File: config.mk
export PLATFORM = asap7
export DESIGN_NAME = status_scan_scheduler
export DESIGN_NICKNAME = d
export VERILOG_FILES = /design/src/rtl/status_scan_scheduler.sv
export SDC_FILE = /design/constraint.sdc
export NUM_CORES = 1
export LEC_CHECK = 0
export BUFFER_PORTS_ARGS = -buffer_cell BUFx2_ASAP7_75t_R
export CAP_MARGIN = 20
export CORE_MARGIN = 1.5
export CORE_UTILIZATION = 53
export CORNER = BC
export DETAILED_ROUTE_END_ITERATION = 6
export GPL_ROUTABILITY_DRIVEN = 0
export PLACE_DENSITY_LB_ADDON = 0.1
export REMOVE_ABC_BUFFERS = 1
export SLEW_MARGIN = 10
export SYNTH_ARGS = -nofsm -noshare
export SYNTH_HDL_FRONTEND = slang
export SYNTH_SLANG_ARGS = --single-unit
File: constraint.sdc
# times in ps, capacitances in fF
create_clock -name clk -period 341 [get_ports clk]
set_input_delay 68.2 -clock clk [delete_from_list [all_inputs] [get_ports clk]]
set_output_delay 68.2 -clock clk [all_outputs]
set_load 10 [all_outputs]
File: src/rtl/status_scan_scheduler.sv
// status_scan_scheduler
//
// Shares one status-to-digit decoder across N_CH 2-bit status channels.
// Each digit is selected for SCAN_DIV clocks, round-robin. All channels are
// captured into snapshot registers together, at frame boundaries, through a
// req/ack handshake. A channel whose snapshot value changes gets a sticky
// changed flag, and the digit for that channel blinks.
//
// Ports:
//   clk          system clock
//   reset_n      synchronous active-low reset
//   enable       scan enable; low blanks the display and halts the scan
//   std_in       live statuses, channel i at [2i+1:2i]
//   upd_req      snapshot request (level, held until upd_ack)
//   upd_ack      one-cycle pulse on the cycle the snapshot registers load
//   clr_changed  clears all changed flags
//   std_out      snapshot status of the current channel (decoder input)
//   dig_sel      one-hot active-low digit enables
//   ch_idx       current channel index
//   frame_tick   one-cycle pulse when ch_idx wraps N_CH-1 -> 0
//   changed      sticky per-channel change flags
module status_scan_scheduler #(
    parameter int N_CH         = 4,
    parameter int SCAN_DIV     = 50000,
    parameter int BLINK_FRAMES = 8
) (
    input  logic                    clk,
    input  logic                    reset_n,
    input  logic                    enable,
    input  logic [2*N_CH-1:0]       std_in,
    input  logic                    upd_req,
    output logic                    upd_ack,
    input  logic                    clr_changed,
    output logic [1:0]              std_out,
    output logic [N_CH-1:0]         dig_sel,
    output logic [$clog2(N_CH)-1:0] ch_idx,
    output logic                    frame_tick,
    output logic [N_CH-1:0]         changed
);

    localparam int CW = $clog2(N_CH);
    localparam int PW = $clog2(SCAN_DIV);
    localparam int BW = (BLINK_FRAMES > 1) ? $clog2(BLINK_FRAMES) : 1;

    localparam logic [CW-1:0] LAST_CH    = CW'(N_CH - 1);
    localparam logic [PW-1:0] LAST_PRESC = PW'(SCAN_DIV - 1);
    localparam logic [BW-1:0] LAST_BLINK = BW'(BLINK_FRAMES - 1);

    // State registers
    logic [PW-1:0]       presc_r;
    logic [CW-1:0]       ch_idx_r;
    logic                run_r;        // scan was running last cycle
    logic [2*N_CH-1:0]   snap_r;
    logic [N_CH-1:0]     changed_r;
    logic                phase_r;      // 0 = visible, 1 = hidden
    logic [BW-1:0]       blink_cnt_r;
    logic [1:0]          std_out_r;
    logic [N_CH-1:0]     dig_sel_r;
    logic                upd_ack_r;
    logic                frame_tick_r;

    // Next-state values
    logic                slot_end_s;
    logic                wrap_s;
    logic                load_s;
    logic [PW-1:0]       presc_nxt_s;
    logic [CW-1:0]       ch_nxt_s;
    logic [2*N_CH-1:0]   snap_nxt_s;
    logic [N_CH-1:0]     changed_nxt_s;
    logic                phase_nxt_s;
    logic [BW-1:0]       blink_cnt_nxt_s;
    logic [1:0]          std_out_nxt_s;
    logic [N_CH-1:0]     dig_sel_nxt_s;

    assign ch_idx     = ch_idx_r;
    assign std_out    = std_out_r;
    assign dig_sel    = dig_sel_r;
    assign upd_ack    = upd_ack_r;
    assign frame_tick = frame_tick_r;
    assign changed    = changed_r;

    // Scan position: the first enabled cycle after reset or after a disabled
    // period only (re)starts at channel 0 slot 0, so that slot gets its full
    // SCAN_DIV length. Counting starts on the following cycle.
    always_comb begin
        presc_nxt_s = '0;
        ch_nxt_s    = '0;
        slot_end_s  = enable & run_r & (presc_r == LAST_PRESC);
        wrap_s      = slot_end_s & (ch_idx_r == LAST_CH);
        if (enable && run_r) begin
            if (slot_end_s) begin
                presc_nxt_s = '0;
                if (ch_idx_r == LAST_CH) begin
                    ch_nxt_s = '0;
                end else begin
                    ch_nxt_s = ch_idx_r + CW'(1);
                end
            end else begin
                presc_nxt_s = presc_r + PW'(1);
                ch_nxt_s    = ch_idx_r;
            end
        end else begin
            presc_nxt_s = '0;
            ch_nxt_s    = '0;
        end
    end

    // Snapshot load and change flags. A request is not served on the cycle
    // right after an ack, which keeps upd_ack a single-cycle pulse while the
    // requester is still dropping upd_req. A set beats a same-cycle clear.
    always_comb begin
        snap_nxt_s    = snap_r;
        changed_nxt_s = changed_r;
        if (enable) begin
            load_s = upd_req & ~upd_ack_r & wrap_s;
        end else begin
            load_s = upd_req & ~upd_ack_r;
        end
        if (clr_changed) begin
            changed_nxt_s = '0;
        end else begin
            changed_nxt_s = changed_r;
        end
        if (load_s) begin
            snap_nxt_s = std_in;
            for (int i = 0; i < N_CH; i++) begin
                if (std_in[2*i +: 2] != snap_r[2*i +: 2]) begin
                    changed_nxt_s[i] = 1'b1;
                end else begin
                    changed_nxt_s[i] = changed_nxt_s[i];
                end
            end
        end else begin
            snap_nxt_s = snap_r;
        end
    end

    // Blink phase toggles every BLINK_FRAMES frame wraps; held otherwise.
    always_comb begin
        phase_nxt_s     = phase_r;
        blink_cnt_nxt_s = blink_cnt_r;
        if (wrap_s) begin
            if (blink_cnt_r == LAST_BLINK) begin
                blink_cnt_nxt_s = '0;
                phase_nxt_s     = ~phase_r;
            end else begin
                blink_cnt_nxt_s = blink_cnt_r + BW'(1);
                phase_nxt_s     = phase_r;
            end
        end else begin
            blink_cnt_nxt_s = blink_cnt_r;
            phase_nxt_s     = phase_r;
        end
    end

    // Display outputs come from next-state values, so std_out, dig_sel and
    // ch_idx all change on the same edge and reflect a fresh snapshot at once.
    always_comb begin
        std_out_nxt_s = 2'b00;
        dig_sel_nxt_s = '1;
        if (enable) begin
            std_out_nxt_s = snap_nxt_s[{ch_nxt_s, 1'b0} +: 2];
            if (changed_nxt_s[ch_nxt_s] && phase_nxt_s) begin
                dig_sel_nxt_s = '1;
            end else begin
                dig_sel_nxt_s           = '1;
                dig_sel_nxt_s[ch_nxt_s] = 1'b0;
            end
        end else begin
            std_out_nxt_s = 2'b00;
            dig_sel_nxt_s = '1;
        end
    end

    // All state and registered outputs.
    always_ff @(posedge clk) begin
        if (!reset_n) begin
            presc_r      <= '0;
            ch_idx_r     <= '0;
            run_r        <= 1'b0;
            snap_r       <= '0;
            changed_r    <= '0;
            phase_r      <= 1'b0;
            blink_cnt_r  <= '0;
            std_out_r    <= 2'b00;
            dig_sel_r    <= '1;
            upd_ack_r    <= 1'b0;
            frame_tick_r <= 1'b0;
        end else begin
            presc_r      <= presc_nxt_s;
            ch_idx_r     <= ch_nxt_s;
            run_r        <= enable;
            snap_r       <= snap_nxt_s;
            changed_r    <= changed_nxt_s;
            phase_r      <= phase_nxt_s;
            blink_cnt_r  <= blink_cnt_nxt_s;
            std_out_r    <= std_out_nxt_s;
            dig_sel_r    <= dig_sel_nxt_s;
            upd_ack_r    <= load_s;
            frame_tick_r <= wrap_s;
        end
    end

endmodule

==> results of run 1 <==
-- logic make-up (layout without fill, tap and decap cells) --
group | count (synthesis) | after routing | synth area share, %
AO/OA/AOI/OAI | 37 | 37 | 15.1
XOR/XNOR | 13 | 13 | 6.92
buffers and inverters | 36 | 60 | 6.29
flip-flops | 43 | 43 | 41.6
AND/OR/NAND/NOR | 93 | 93 | 30.0
-- worst reg2reg max path, delay by kind of cell, from the launching register on --
| kind | cells | stage delay, ps |
|---|---|---|
| xor+xnor | 1 | 24 |
| flops | 1 | 54 |
| simple gates | 6 | 196 |
-- cell type report --
class | count | share of cell area [%]
Clock buffer | 8 | 3.14
Tap cell | 54 | 4.64
Inverter | 26 | 3.35
Multi-Input combinational cell | 143 | 46.3
Timing Repair Buffer | 26 | 5.59
Sequential cell | 43 | 37.0
-- metal layers --
layer | vias to the layer above | global-route usage, % | wire (um)
M1 | 801 | - | -
M2 | 1031 | 12.2 | 202
M7 | - | 0 | 0
M6 | 0 | 0 | 0
M3 | 76 | 9.72 | 216
M4 | 20 | 2.32 | 33
M5 | 0 | 1.61 | 16
-- state kept, by name, summed over array words and instances, names as in the netlist, 2 cells and up --
register / cells
presc_r: 16
ch_idx: 2
dig_sel: 4
changed: 4
blink_cnt_r: 3
std_out: 2
snap_r: 8
-- metrics by stage --
stage          worst slack, ps  hold slack (ps)  total power, W  cells
2_1_floorplan             68.1             44.0        0.000238    212
3_3_place_gp              62.1             45.9        0.000248    292
3_5_place_dp              59.7             45.8        0.000249    292
4_1_cts                   59.2             46.9        0.000386    300
5_1_grt                   52.7             47.8        0.000392    300
6_report                  57.5             46.6        0.000384    300
-- cells in the final DEF, fill, tap and decap left out, types with 2 or more instances in the layout --
cell      netlist  final
AO32x1          4      4
OR4x2           2      2
AND4x1          3      3
OR4x1           4      4
XNOR2x2         2      2
OR5x1           3      3
OR3x1          17     17
OR2x4           2      2
INVx1          26     26
XOR2x2         11     11
OAI21x1         8      8
AOI21x1         2      2
AND3x1         16     16
OA211x2         6      6
OR2x2           3      3
NOR2x1          5      5
AOI211x1        2      2
OR3x4           2      2
AO21x1          2      2
BUFx12          0      3
OA21x2          8      8
NAND2x1        15     15
AND2x2         13     13
OAI22x1         2      2
DFFHQNx1       43     43
BUFx2           8     31
NAND3x1         4      4
-- power groups by stage --
stage                     Clock [W]  Combinational [W]  Sequential [W]
final                      0.000143          0.0000433        0.000198
after global routing       0.000149          0.0000452        0.000198
after CTS                  0.000144          0.0000435        0.000198
after detailed placement          0          0.0000434        0.000205
after global placement            0          0.0000434        0.000205
after floorplan                   0          0.0000334        0.000205
-- cell usage after synthesis --
master,number
OR3x2,1
OR2x6,1
NAND2x1,15
NAND3x1,4
AO31x2,1
AND2x2,13
AND4x1,3
NOR2x1,5
OA21x2,8
NOR3x1,1
OR2x4,2
OAI21x1,8
OR2x2,3
AOI22x1,1
OR4x2,2
OR3x4,2
INVx1,26
AOI21x1,2
BUFx2,8
AND3x1,16
OR5x1,3
AO32x1,4
OR4x1,4
DFFHQNx1,43
XNOR2x2,2
OR3x1,17
OA211x2,6
AO21x1,2
OAI22x1,2
NOR2x2,1
BUFx3,2
AOI211x1,2
XOR2x2,11
OA31x2,1
-- worst max-delay path by stage --
stage / from / end / slack [ps] / depth (start not counted)
2_1_floorplan: presc_r[0]$_SDFF_PP0_ / presc_r[15]$_SDFF_PP0_ / 68 / 7
3_3_place_gp: presc_r[0]$_SDFF_PP0_ / presc_r[15]$_SDFF_PP0_ / 62 / 7
3_5_place_dp: presc_r[0]$_SDFF_PP0_ / presc_r[15]$_SDFF_PP0_ / 60 / 7
4_1_cts: presc_r[0]$_SDFF_PP0_ / presc_r[15]$_SDFF_PP0_ / 59 / 7
5_1_grt: presc_r[0]$_SDFF_PP0_ / presc_r[15]$_SDFF_PP0_ / 53 / 7
6_report: presc_r[0]$_SDFF_PP0_ / presc_r[15]$_SDFF_PP0_ / 57 / 7
==> summary.txt, run 1 <==
Job
  • Max-cap violations: 0

STA
  • Fin crit period: 284 ps
  • Max_slew headroom: 74.4%
  • Worst-Margin Slew: 81.9 ps
  • Period utilization: 83.2%
  • Slew Viols, Final: 0
  • Setup TNS: 0 ps
  • Final setup fails: 0
  • Final Skew: 4.10 ps
  • Final Hold Fails: 0
  • Max Freq: 3530 MHz
  • RSZ-0062 raised after global routing: no

Min path
  • Hold path endpoint: blink_cnt_r[2]$_SDFFE_PN0P_
  • Hold Startpoint: blink_cnt_r[2]$_SDFFE_PN0P_
  • Hold Path Depth: 2
  • Worst Hold Class: reg2reg

Layout
  • N_diodes: 0
  • FF/Latch Area: 12.5 sq um
  • Design area: 33.9 sq um
  • FILL cells: 286
  • Nets: 258
  • Area of the multi-input gates: 15.7 sq um
  • Share of post-route cells with drive strength above 1: 35.8%
  • Layout area overhead: 12.5%
  • Post-layout util: 62.0%

Global route
  • Gr usage total: 5.31%
  • Global-route wire length before repair: 775 um
  • Overflow after GRT: 0
  • Number of global-route vias before repair: 1768
  • Largest net degree at the start of global routing: 22

Clock tree
  • Skew-Pair Late Insertion Delay: 41 ps
  • Resize count post-CTS: 0
  • CTS clk-pin slew, worst paths: 30 ps
  • Post-CTS setup buffer count: 0
  • Clock sinks: 43
  • CTS Buf Count: 5
  • Clock root cell: BUFx2
  • CTS tree: done
  • H-tree levels: 2
  • Clock Path Buffers: 2
  • Post-CTS Hold Buffers: 0

Pwr
  • Cell internal pwr: 0.000294 W
  • Clock network fraction of design power: 37.2%
  • Sequential cell fraction of total power: 51.5%
  • Sw frac: 23.4%
  • P_leak: 21.0 nW
  • Net Switching: 0.0000898 W
  • Gate power share: 11.3%
  • Pwr Density: 11300 nW/um^2
  • Peak VDD IR: 3120 uV

Route
  • WL final: 468 um
  • Initial DRC count: 38
  • Total number of vias: 1928
  • Vias/cell: 6.43
  • ANT nets after route: 0
  • Routed wire length per instance: 1.56 um
  • Detailed Routing Iterations Pass 1: 2
  • DRC viols: 0

Floorplan
  • Die Width: 10.5 um
  • Cell Rows: 27
  • Placeable Area: 54.7 sq um
  • Die span in y: 10.5 um
  • Initial Util: 55.1%
  • I/O pin cnt: 27
  • Die footprint: 111 sq um

Setup path
  • Startpoint Class: flip-flop
  • Kind of cell adding the most delay to the critical path: simple AND/OR/NAND/NOR gates
  • CP Max Fanout: 6
  • Crit path required time: 373 ps
  • CP max stage delay: 55 ps
  • Slowest-stage cell, CP: DFFHQNx1
  • Flop2flop setup slack: 57 ps
  • CP Cell Sequence: OR5x1, OR5x1, OR4x2, OR2x6, OR3x2, XOR2x2, AND2x2
  • Reg2Reg Depth: 7
  • Reg-to-reg critical path startpoint: presc_r[0]$_SDFF_PP0_
  • CP dominant cell by count: OR5x1
  • Arrival time worst endpoint: 316 ps
  • Critical path type: reg2reg
  • FF-to-FF End: presc_r[15]$_SDFF_PP0_
  • WP buf/inv: 0
  • CP endpoint kind: flip-flop

Synthesis
  • Synth area leader: DFFHQNx1
  • Syn Area/Cell: 0.136 sq um
  • Syn Inst Count: 222
  • Area contributors post-synth: DFFHQNx1, XOR2x2, OR3x1
  • #FFs+latches synth: 43
  • Synth top area share: 41.6%
  • Sequential share of the synthesized area: 41.6%
  • Yosys warns: 1
  • Count of cell types in the netlist: 34
  • Cell Area, Synth: 30.1 sq um

Placement
  • HPWL after detailed placement: 349 um
  • DP Area: 32.8 sq um
  • I/O Buffers: 26

Outcome
  • Outcome: complete, no violations
Power figures use the tool's default switching activity.
==> run 2: changes to the inputs <==
--- a/config.mk
+++ b/config.mk
@@ -5,6 +5,7 @@
 export SDC_FILE = /design/constraint.sdc
 export NUM_CORES = 1
 export LEC_CHECK = 0
+export ABC_AREA = 1
 export BUFFER_PORTS_ARGS = -buffer_cell BUFx2_ASAP7_75t_R
 export CAP_MARGIN = 20
 export CORE_MARGIN = 1.5
==> constraint.sdc (replaced) <==
# times in ps, capacitances in fF
create_clock -name clk -period 270 [get_ports clk]
set_input_delay 54 -clock clk [delete_from_list [all_inputs] [get_ports clk]]
set_output_delay 54 -clock clk [all_outputs]
set_load 10 [all_outputs]
==> summary.txt, run 2 <==
Setup path
  • CP Cell Sequence: INVx1, NOR2x1, NAND2x1, NOR2x1, NAND3x1, AOI21x1, AOI21x1, NAND2x1, NAND2x1, OAI21x1, NAND3x1
  • Critical path type: reg2reg
  • Flop2flop setup slack: 37 ps
  • Arrival time worst endpoint: 262 ps
  • CP max stage delay: 56 ps
  • CP dominant cell by count: NAND2x1
  • Reg2Reg Depth: 11
  • Crit path required time: 299 ps
  • CP Max Fanout: 5
  • CP endpoint kind: flip-flop
  • Slowest-stage cell, CP: DFFHQNx1
  • Startpoint Class: flip-flop

Synthesis
  • Most numerous cell in the Yosys netlist: DFFHQNx1
  • Commonest register cell after synthesis: DFFHQNx1
  • Synth area leader: DFFHQNx1
  • Most frequent cells after synthesis: DFFHQNx1, NOR2x1, INVx1, NAND2x1, AND2x2
  • Syn Inst Count: 283
  • Syn Area/Cell: 0.124 sq um
  • Async SR Flop Fraction: 0%
  • Synth top area share: 35.7%
  • Sequential share of the synthesized area: 35.7%
  • Count of cell types in the netlist: 28
  • Cell Area, Synth: 35.1 sq um
  • #FFs+latches synth: 43
  • Yosys warns: 1
  • Area contributors post-synth: DFFHQNx1, NOR2x1, NAND2x1

Placement
  • Inst Count DP: 359
  • DP Area: 37.9 sq um
  • HPWL after detailed placement: 410 um
  • I/O Buffers: 26

Clock tree
  • Skew-Pair Late Insertion Delay: 40 ps
  • Resize count post-CTS: 0
  • Post-CTS Hold Buffers: 0
  • CTS tree: done
  • CTS Buf Count: 5
  • Clock sinks: 43
  • Clock root cell: BUFx2
  • Post-CTS setup buffer count: 0
  • CTS clk-pin slew, worst paths: 30 ps
  • H-tree levels: 2
  • Clock Path Buffers: 2

Min path
  • Hold Path Depth: 2
  • Worst Hold Class: in2reg

Layout
  • Layout Cells excl Fill: 367
  • Nets: 321
  • Most frequent cells in the layout: DFFHQNx1, NOR2x1, INVx1
  • Layout area overhead: 10.3%
  • N_diodes: 0
  • Largest reg by FF count: presc_r
  • Biggest regs: presc_r: 16 flops, snap_r: 8 flops
  • Share of post-route cells with drive strength above 1: 31.4%
  • Largest register FFs: 16
  • Commonest non-fill, non-tap cell in the layout: DFFHQNx1
  • Design area: 38.7 sq um

Job
  • Max-cap violations: 0

Global route
  • Largest net degree at the start of global routing: 22
  • Global-route wire length before repair: 866 um
  • Gr usage total: 5.35%
  • Overflow after GRT: 0
  • Number of global-route vias before repair: 2069

Route
  • WL final: 516 um
  • Detailed Routing Iterations Pass 1: 3
  • DRC viols: 0
  • Total number of vias: 2057
  • Routed wire length per instance: 1.41 um
  • Vias/cell: 5.60
  • ANT nets after route: 0
  • Initial DRC count: 33

STA
  • Worst-Margin Slew: 58.2 ps
  • Final Skew: 3.28 ps
  • Max Freq: 4290 MHz
  • RSZ-0062 raised after global routing: no
  • Slew Viols, Final: 0
  • Final setup fails: 0
  • Fin crit period: 233 ps
  • Setup TNS: 0 ps
  • Final Hold Fails: 0
  • Period utilization: 86.4%
  • Max_slew headroom: 81.8%

Floorplan
  • Initial Util: 55.3%
  • Die span in y: 11.1 um
  • Cell Rows: 29
  • Die Width: 11.1 um
  • Die footprint: 124 sq um
  • Placeable Area: 63.4 sq um
  • I/O pin cnt: 27

Pwr
  • Peak VDD IR: 2730 uV
  • P_leak: 23.6 nW
  • Overall power: 0.000454 W
  • Pwr Density: 11700 nW/um^2

Outcome
  • Outcome: complete, no violations
==> run 2: path summary, 6_finish.rpt <==
path                          startpoint                          end
min reg2reg  blink_cnt_r[2]$_SDFFE_PN0P_  blink_cnt_r[2]$_SDFFE_PN0P_
max                presc_r[4]$_SDFF_PP0_        dig_sel[0]$_SDFF_PP1_
max reg2reg        presc_r[4]$_SDFF_PP0_        dig_sel[0]$_SDFF_PP1_
min                              reset_n  blink_cnt_r[1]$_SDFFE_PN0P_
==> run 2: kinds of logic (layout without fill, tap and decap cells) <==
logic type	Yosys count	after routing	synth area share, %
flops	43	43	35.7
compound gates	32	32	9.85
xor+xnor	9	9	4.11
buf+inv	52	78	8.23
simple gates	147	147	42.1
==> run 2: through the flow <==
stage | util [%] | hold slack [ps] | setup WS (ps)
after floorplan | - | 44.2 | 16.7
after global routing | 61.0 | 36.6 | 28.4
after detailed placement | 59.8 | 45.8 | 23.8
after CTS | 61.0 | 37.5 | 35.6
final | 61.0 | 37.6 | 36.8
after global placement | 59.8 | 45.5 | 27.2
==> run 2: layout make-up <==
type / count / area, sq um
clock inverter: 1 / 0.0729
tap: 58 / 1.69
fill: 379 / 24.7
sequential: 43 / 12.5
inverter: 42 / 1.90
clock buffer: 7 / 0.714
timing repair buffer: 28 / 2.13
multi-input combinational: 188 / 19.7
==> run 2: per-layer routing <==
layer | vias to the layer above | routed length, um | track usage [%]
M1 | 911 | - | -
M2 | 1065 | 230 | 12.2
M5 | 0 | 20 | 1.78
M4 | 23 | 36 | 2.18
M7 | - | 0 | 0
M3 | 58 | 229 | 9.96
M6 | 0 | 0 | 0
==> run 2: worst max-delay path: cells and delay by family (launching register included) <==
family | cells | cell delay (ps)
flip-flops | 1 | 56
AO/OA/AOI/OAI | 3 | 56
AND/OR/NAND/NOR | 7 | 85
buffers and inverters | 1 | 22
==> run 2: power breakdown <==
group / internal (W) / total [W] / switching (W)
Sequential: 0.000246 / 0.000249 / 0.00000379
Clock: 0.0000613 / 0.000143 / 0.0000814
Combinational: 0.0000273 / 0.0000622 / 0.0000349
==> run 3: changes to the inputs <==
--- a/config.mk
+++ b/config.mk
@@ -13,6 +13,7 @@
 export CORNER = BC
 export DETAILED_ROUTE_END_ITERATION = 6
 export GPL_ROUTABILITY_DRIVEN = 0
+export GPL_TIMING_DRIVEN = 0
 export PLACE_DENSITY_LB_ADDON = 0.1
 export REMOVE_ABC_BUFFERS = 1
 export SLEW_MARGIN = 10
==> summary.txt, run 3 (same netlist as run 2, synthesis figures left out) <==
Pwr
  • P_leak: 23.3 nW
  • Peak VDD IR: 3210 uV
  • Overall power: 0.000447 W
  • Pwr Density: 11600 nW/um^2

Layout
  • N_diodes: 0
  • Share of post-route cells with drive strength above 1: 30.8%
  • FF/Latch Area: 12.5 sq um
  • Largest register FFs: 16
  • Most frequent cells in the layout: DFFHQNx1, NOR2x1, INVx1
  • Area of the multi-input gates: 19.8 sq um
  • Commonest non-fill, non-tap cell in the layout: DFFHQNx1
  • FILL cells: 371
  • Biggest regs: presc_r: 16 flops, snap_r: 8 flops
  • Nets: 320
  • Layout Cells excl Fill: 366
  • Design area: 38.5 sq um
  • Layout area overhead: 9.85%
  • Largest reg by FF count: presc_r

Route
  • M4 routed WL: 32 um
  • WL final: 520 um
  • ANT nets after route: 0
  • Initial DRC count: 46
  • Detailed Routing Iterations Pass 1: 2
  • Routed wire length per instance: 1.42 um
  • M2 WL: 240 um
  • DRC viols: 0
  • Vias/cell: 5.78
  • M3 routed WL: 225 um
  • Total number of vias: 2114

STA
  • Final Hold Fails: 0
  • Fin crit period: 254 ps
  • Tightest hold margin: 38.7 ps
  • Max_slew headroom: 69.9%
  • Slew Viols, Final: 0
  • Period utilization: 94.2%
  • Final setup fails: 0
  • Slack of the critical path: 15.7 ps
  • Max Freq: 3930 MHz
  • Final Skew: 3.50 ps
  • RSZ-0062 raised after global routing: no
  • Worst-Margin Slew: 96.3 ps

Job
  • Max-cap violations: 0

Placement
  • Inst Count DP: 357
  • DP Area: 37.7 sq um
  • Worst slack, placed: -19.8 ps
  • HPWL after detailed placement: 394 um
  • I/O Buffers: 26

Clock tree
  • CTS tree: done
  • Clock sinks: 43
  • CTS Buf Count: 5
  • Clock Path Buffers: 2
  • CTS clk-pin slew, worst paths: 29 ps
  • Clock root cell: BUFx2
  • Post-CTS setup buffer count: 0
  • Skew-Pair Late Insertion Delay: 40 ps
  • Post-CTS Hold Buffers: 0
  • H-tree levels: 2

Global route
  • Largest net degree at the start of global routing: 17
  • Number of global-route vias before repair: 1993
  • Overflow after GRT: 0
  • Gr usage total: 5.46%
  • Global-route wire length before repair: 879 um

Setup path
  • Crit path required time: 309 ps
  • Arrival time worst endpoint: 293 ps
  • CP Max Fanout: 11
  • CP endpoint kind: flip-flop
  • Startpoint Class: flip-flop
  • Critical path type: reg2reg

Floorplan
  • Initial Util: 55.3%
  • Cell Rows: 29
  • Die span in y: 11.1 um
  • I/O pin cnt: 27
  • Die footprint: 124 sq um
  • Die Width: 11.1 um
  • Placeable Area: 63.4 sq um

Min path
  • Worst Hold Class: in2reg

Outcome
  • Outcome: complete, no violations
run 3: changes by cell type in the layout (fill, tap and decap cells not counted):
| cell | delta |
|---|---|
| BUFx3 | -1 |
| BUFx4f | -1 |
| OAI21x1 | +1 |
| BUFx2 | +2 |
| BUFx6f | -1 |
| INVx3 | -1 |
run 3: worst max-delay path, cell delays in order (launching register included):
cell	delay, ps
DFFHQNx1	58
NOR2x2	20
INVx3	11
NOR2x2	9
NAND2x2	13
NOR3x2	16
OAI21x1	47
OAI21x1	17
NAND2x1	14
NAND2x1	9
OAI21x1	23
NAND3x1	9
run 3: final timing paths:
kind                                                   from                     endpoint  slack (ps)  depth (start not counted)
worst max-delay path                  presc_r[8]$_SDFF_PP0_        dig_sel[0]$_SDFF_PP1_          16                         11
worst min-delay path                                reset_n        changed[1]$_SDFF_PN0_          39                          2
worst max register to register        presc_r[8]$_SDFF_PP0_        dig_sel[0]$_SDFF_PP1_          16                         11
worst min register to register  blink_cnt_r[2]$_SDFFE_PN0P_  blink_cnt_r[2]$_SDFFE_PN0P_          47                          2
run 3: power by group:
part	switching (W)	internal (W)
logic	0.0000355	0.0000267
clock network	0.0000764	0.0000595
registers	0.00000374	0.000246
run 3: per-layer routing:
metal  share of wire, %  global-route usage, %
M7                    0                      0
M6                    0                      0
M5                  4.0                   1.81
M4                  6.2                   2.24
M3                   43                   9.76
M2                   46                   12.9
run 3: through the flow:
stage,setup TNS (ps),utilization [%]
2_1_floorplan,0,-
3_3_place_gp,-99.8,59.4
3_5_place_dp,-105,59.4
4_1_cts,0,60.8
5_1_grt,0,60.8
6_report,0,60.8
run 3: timing repair:
item / in CTS / in global routing
setup endpoints to repair: 2 / 0
resized for setup: 0 / 0
endpoints found under the hold margin: 0 / 0
run 3: cell type report:
cell class,instances,share of cell area (%)
multi-input combinational,189,51.3
sequential,43,32.5
timing repair buffer,26,4.92
inverter,42,4.92
tap,58,4.39
clock buffer,8,1.93
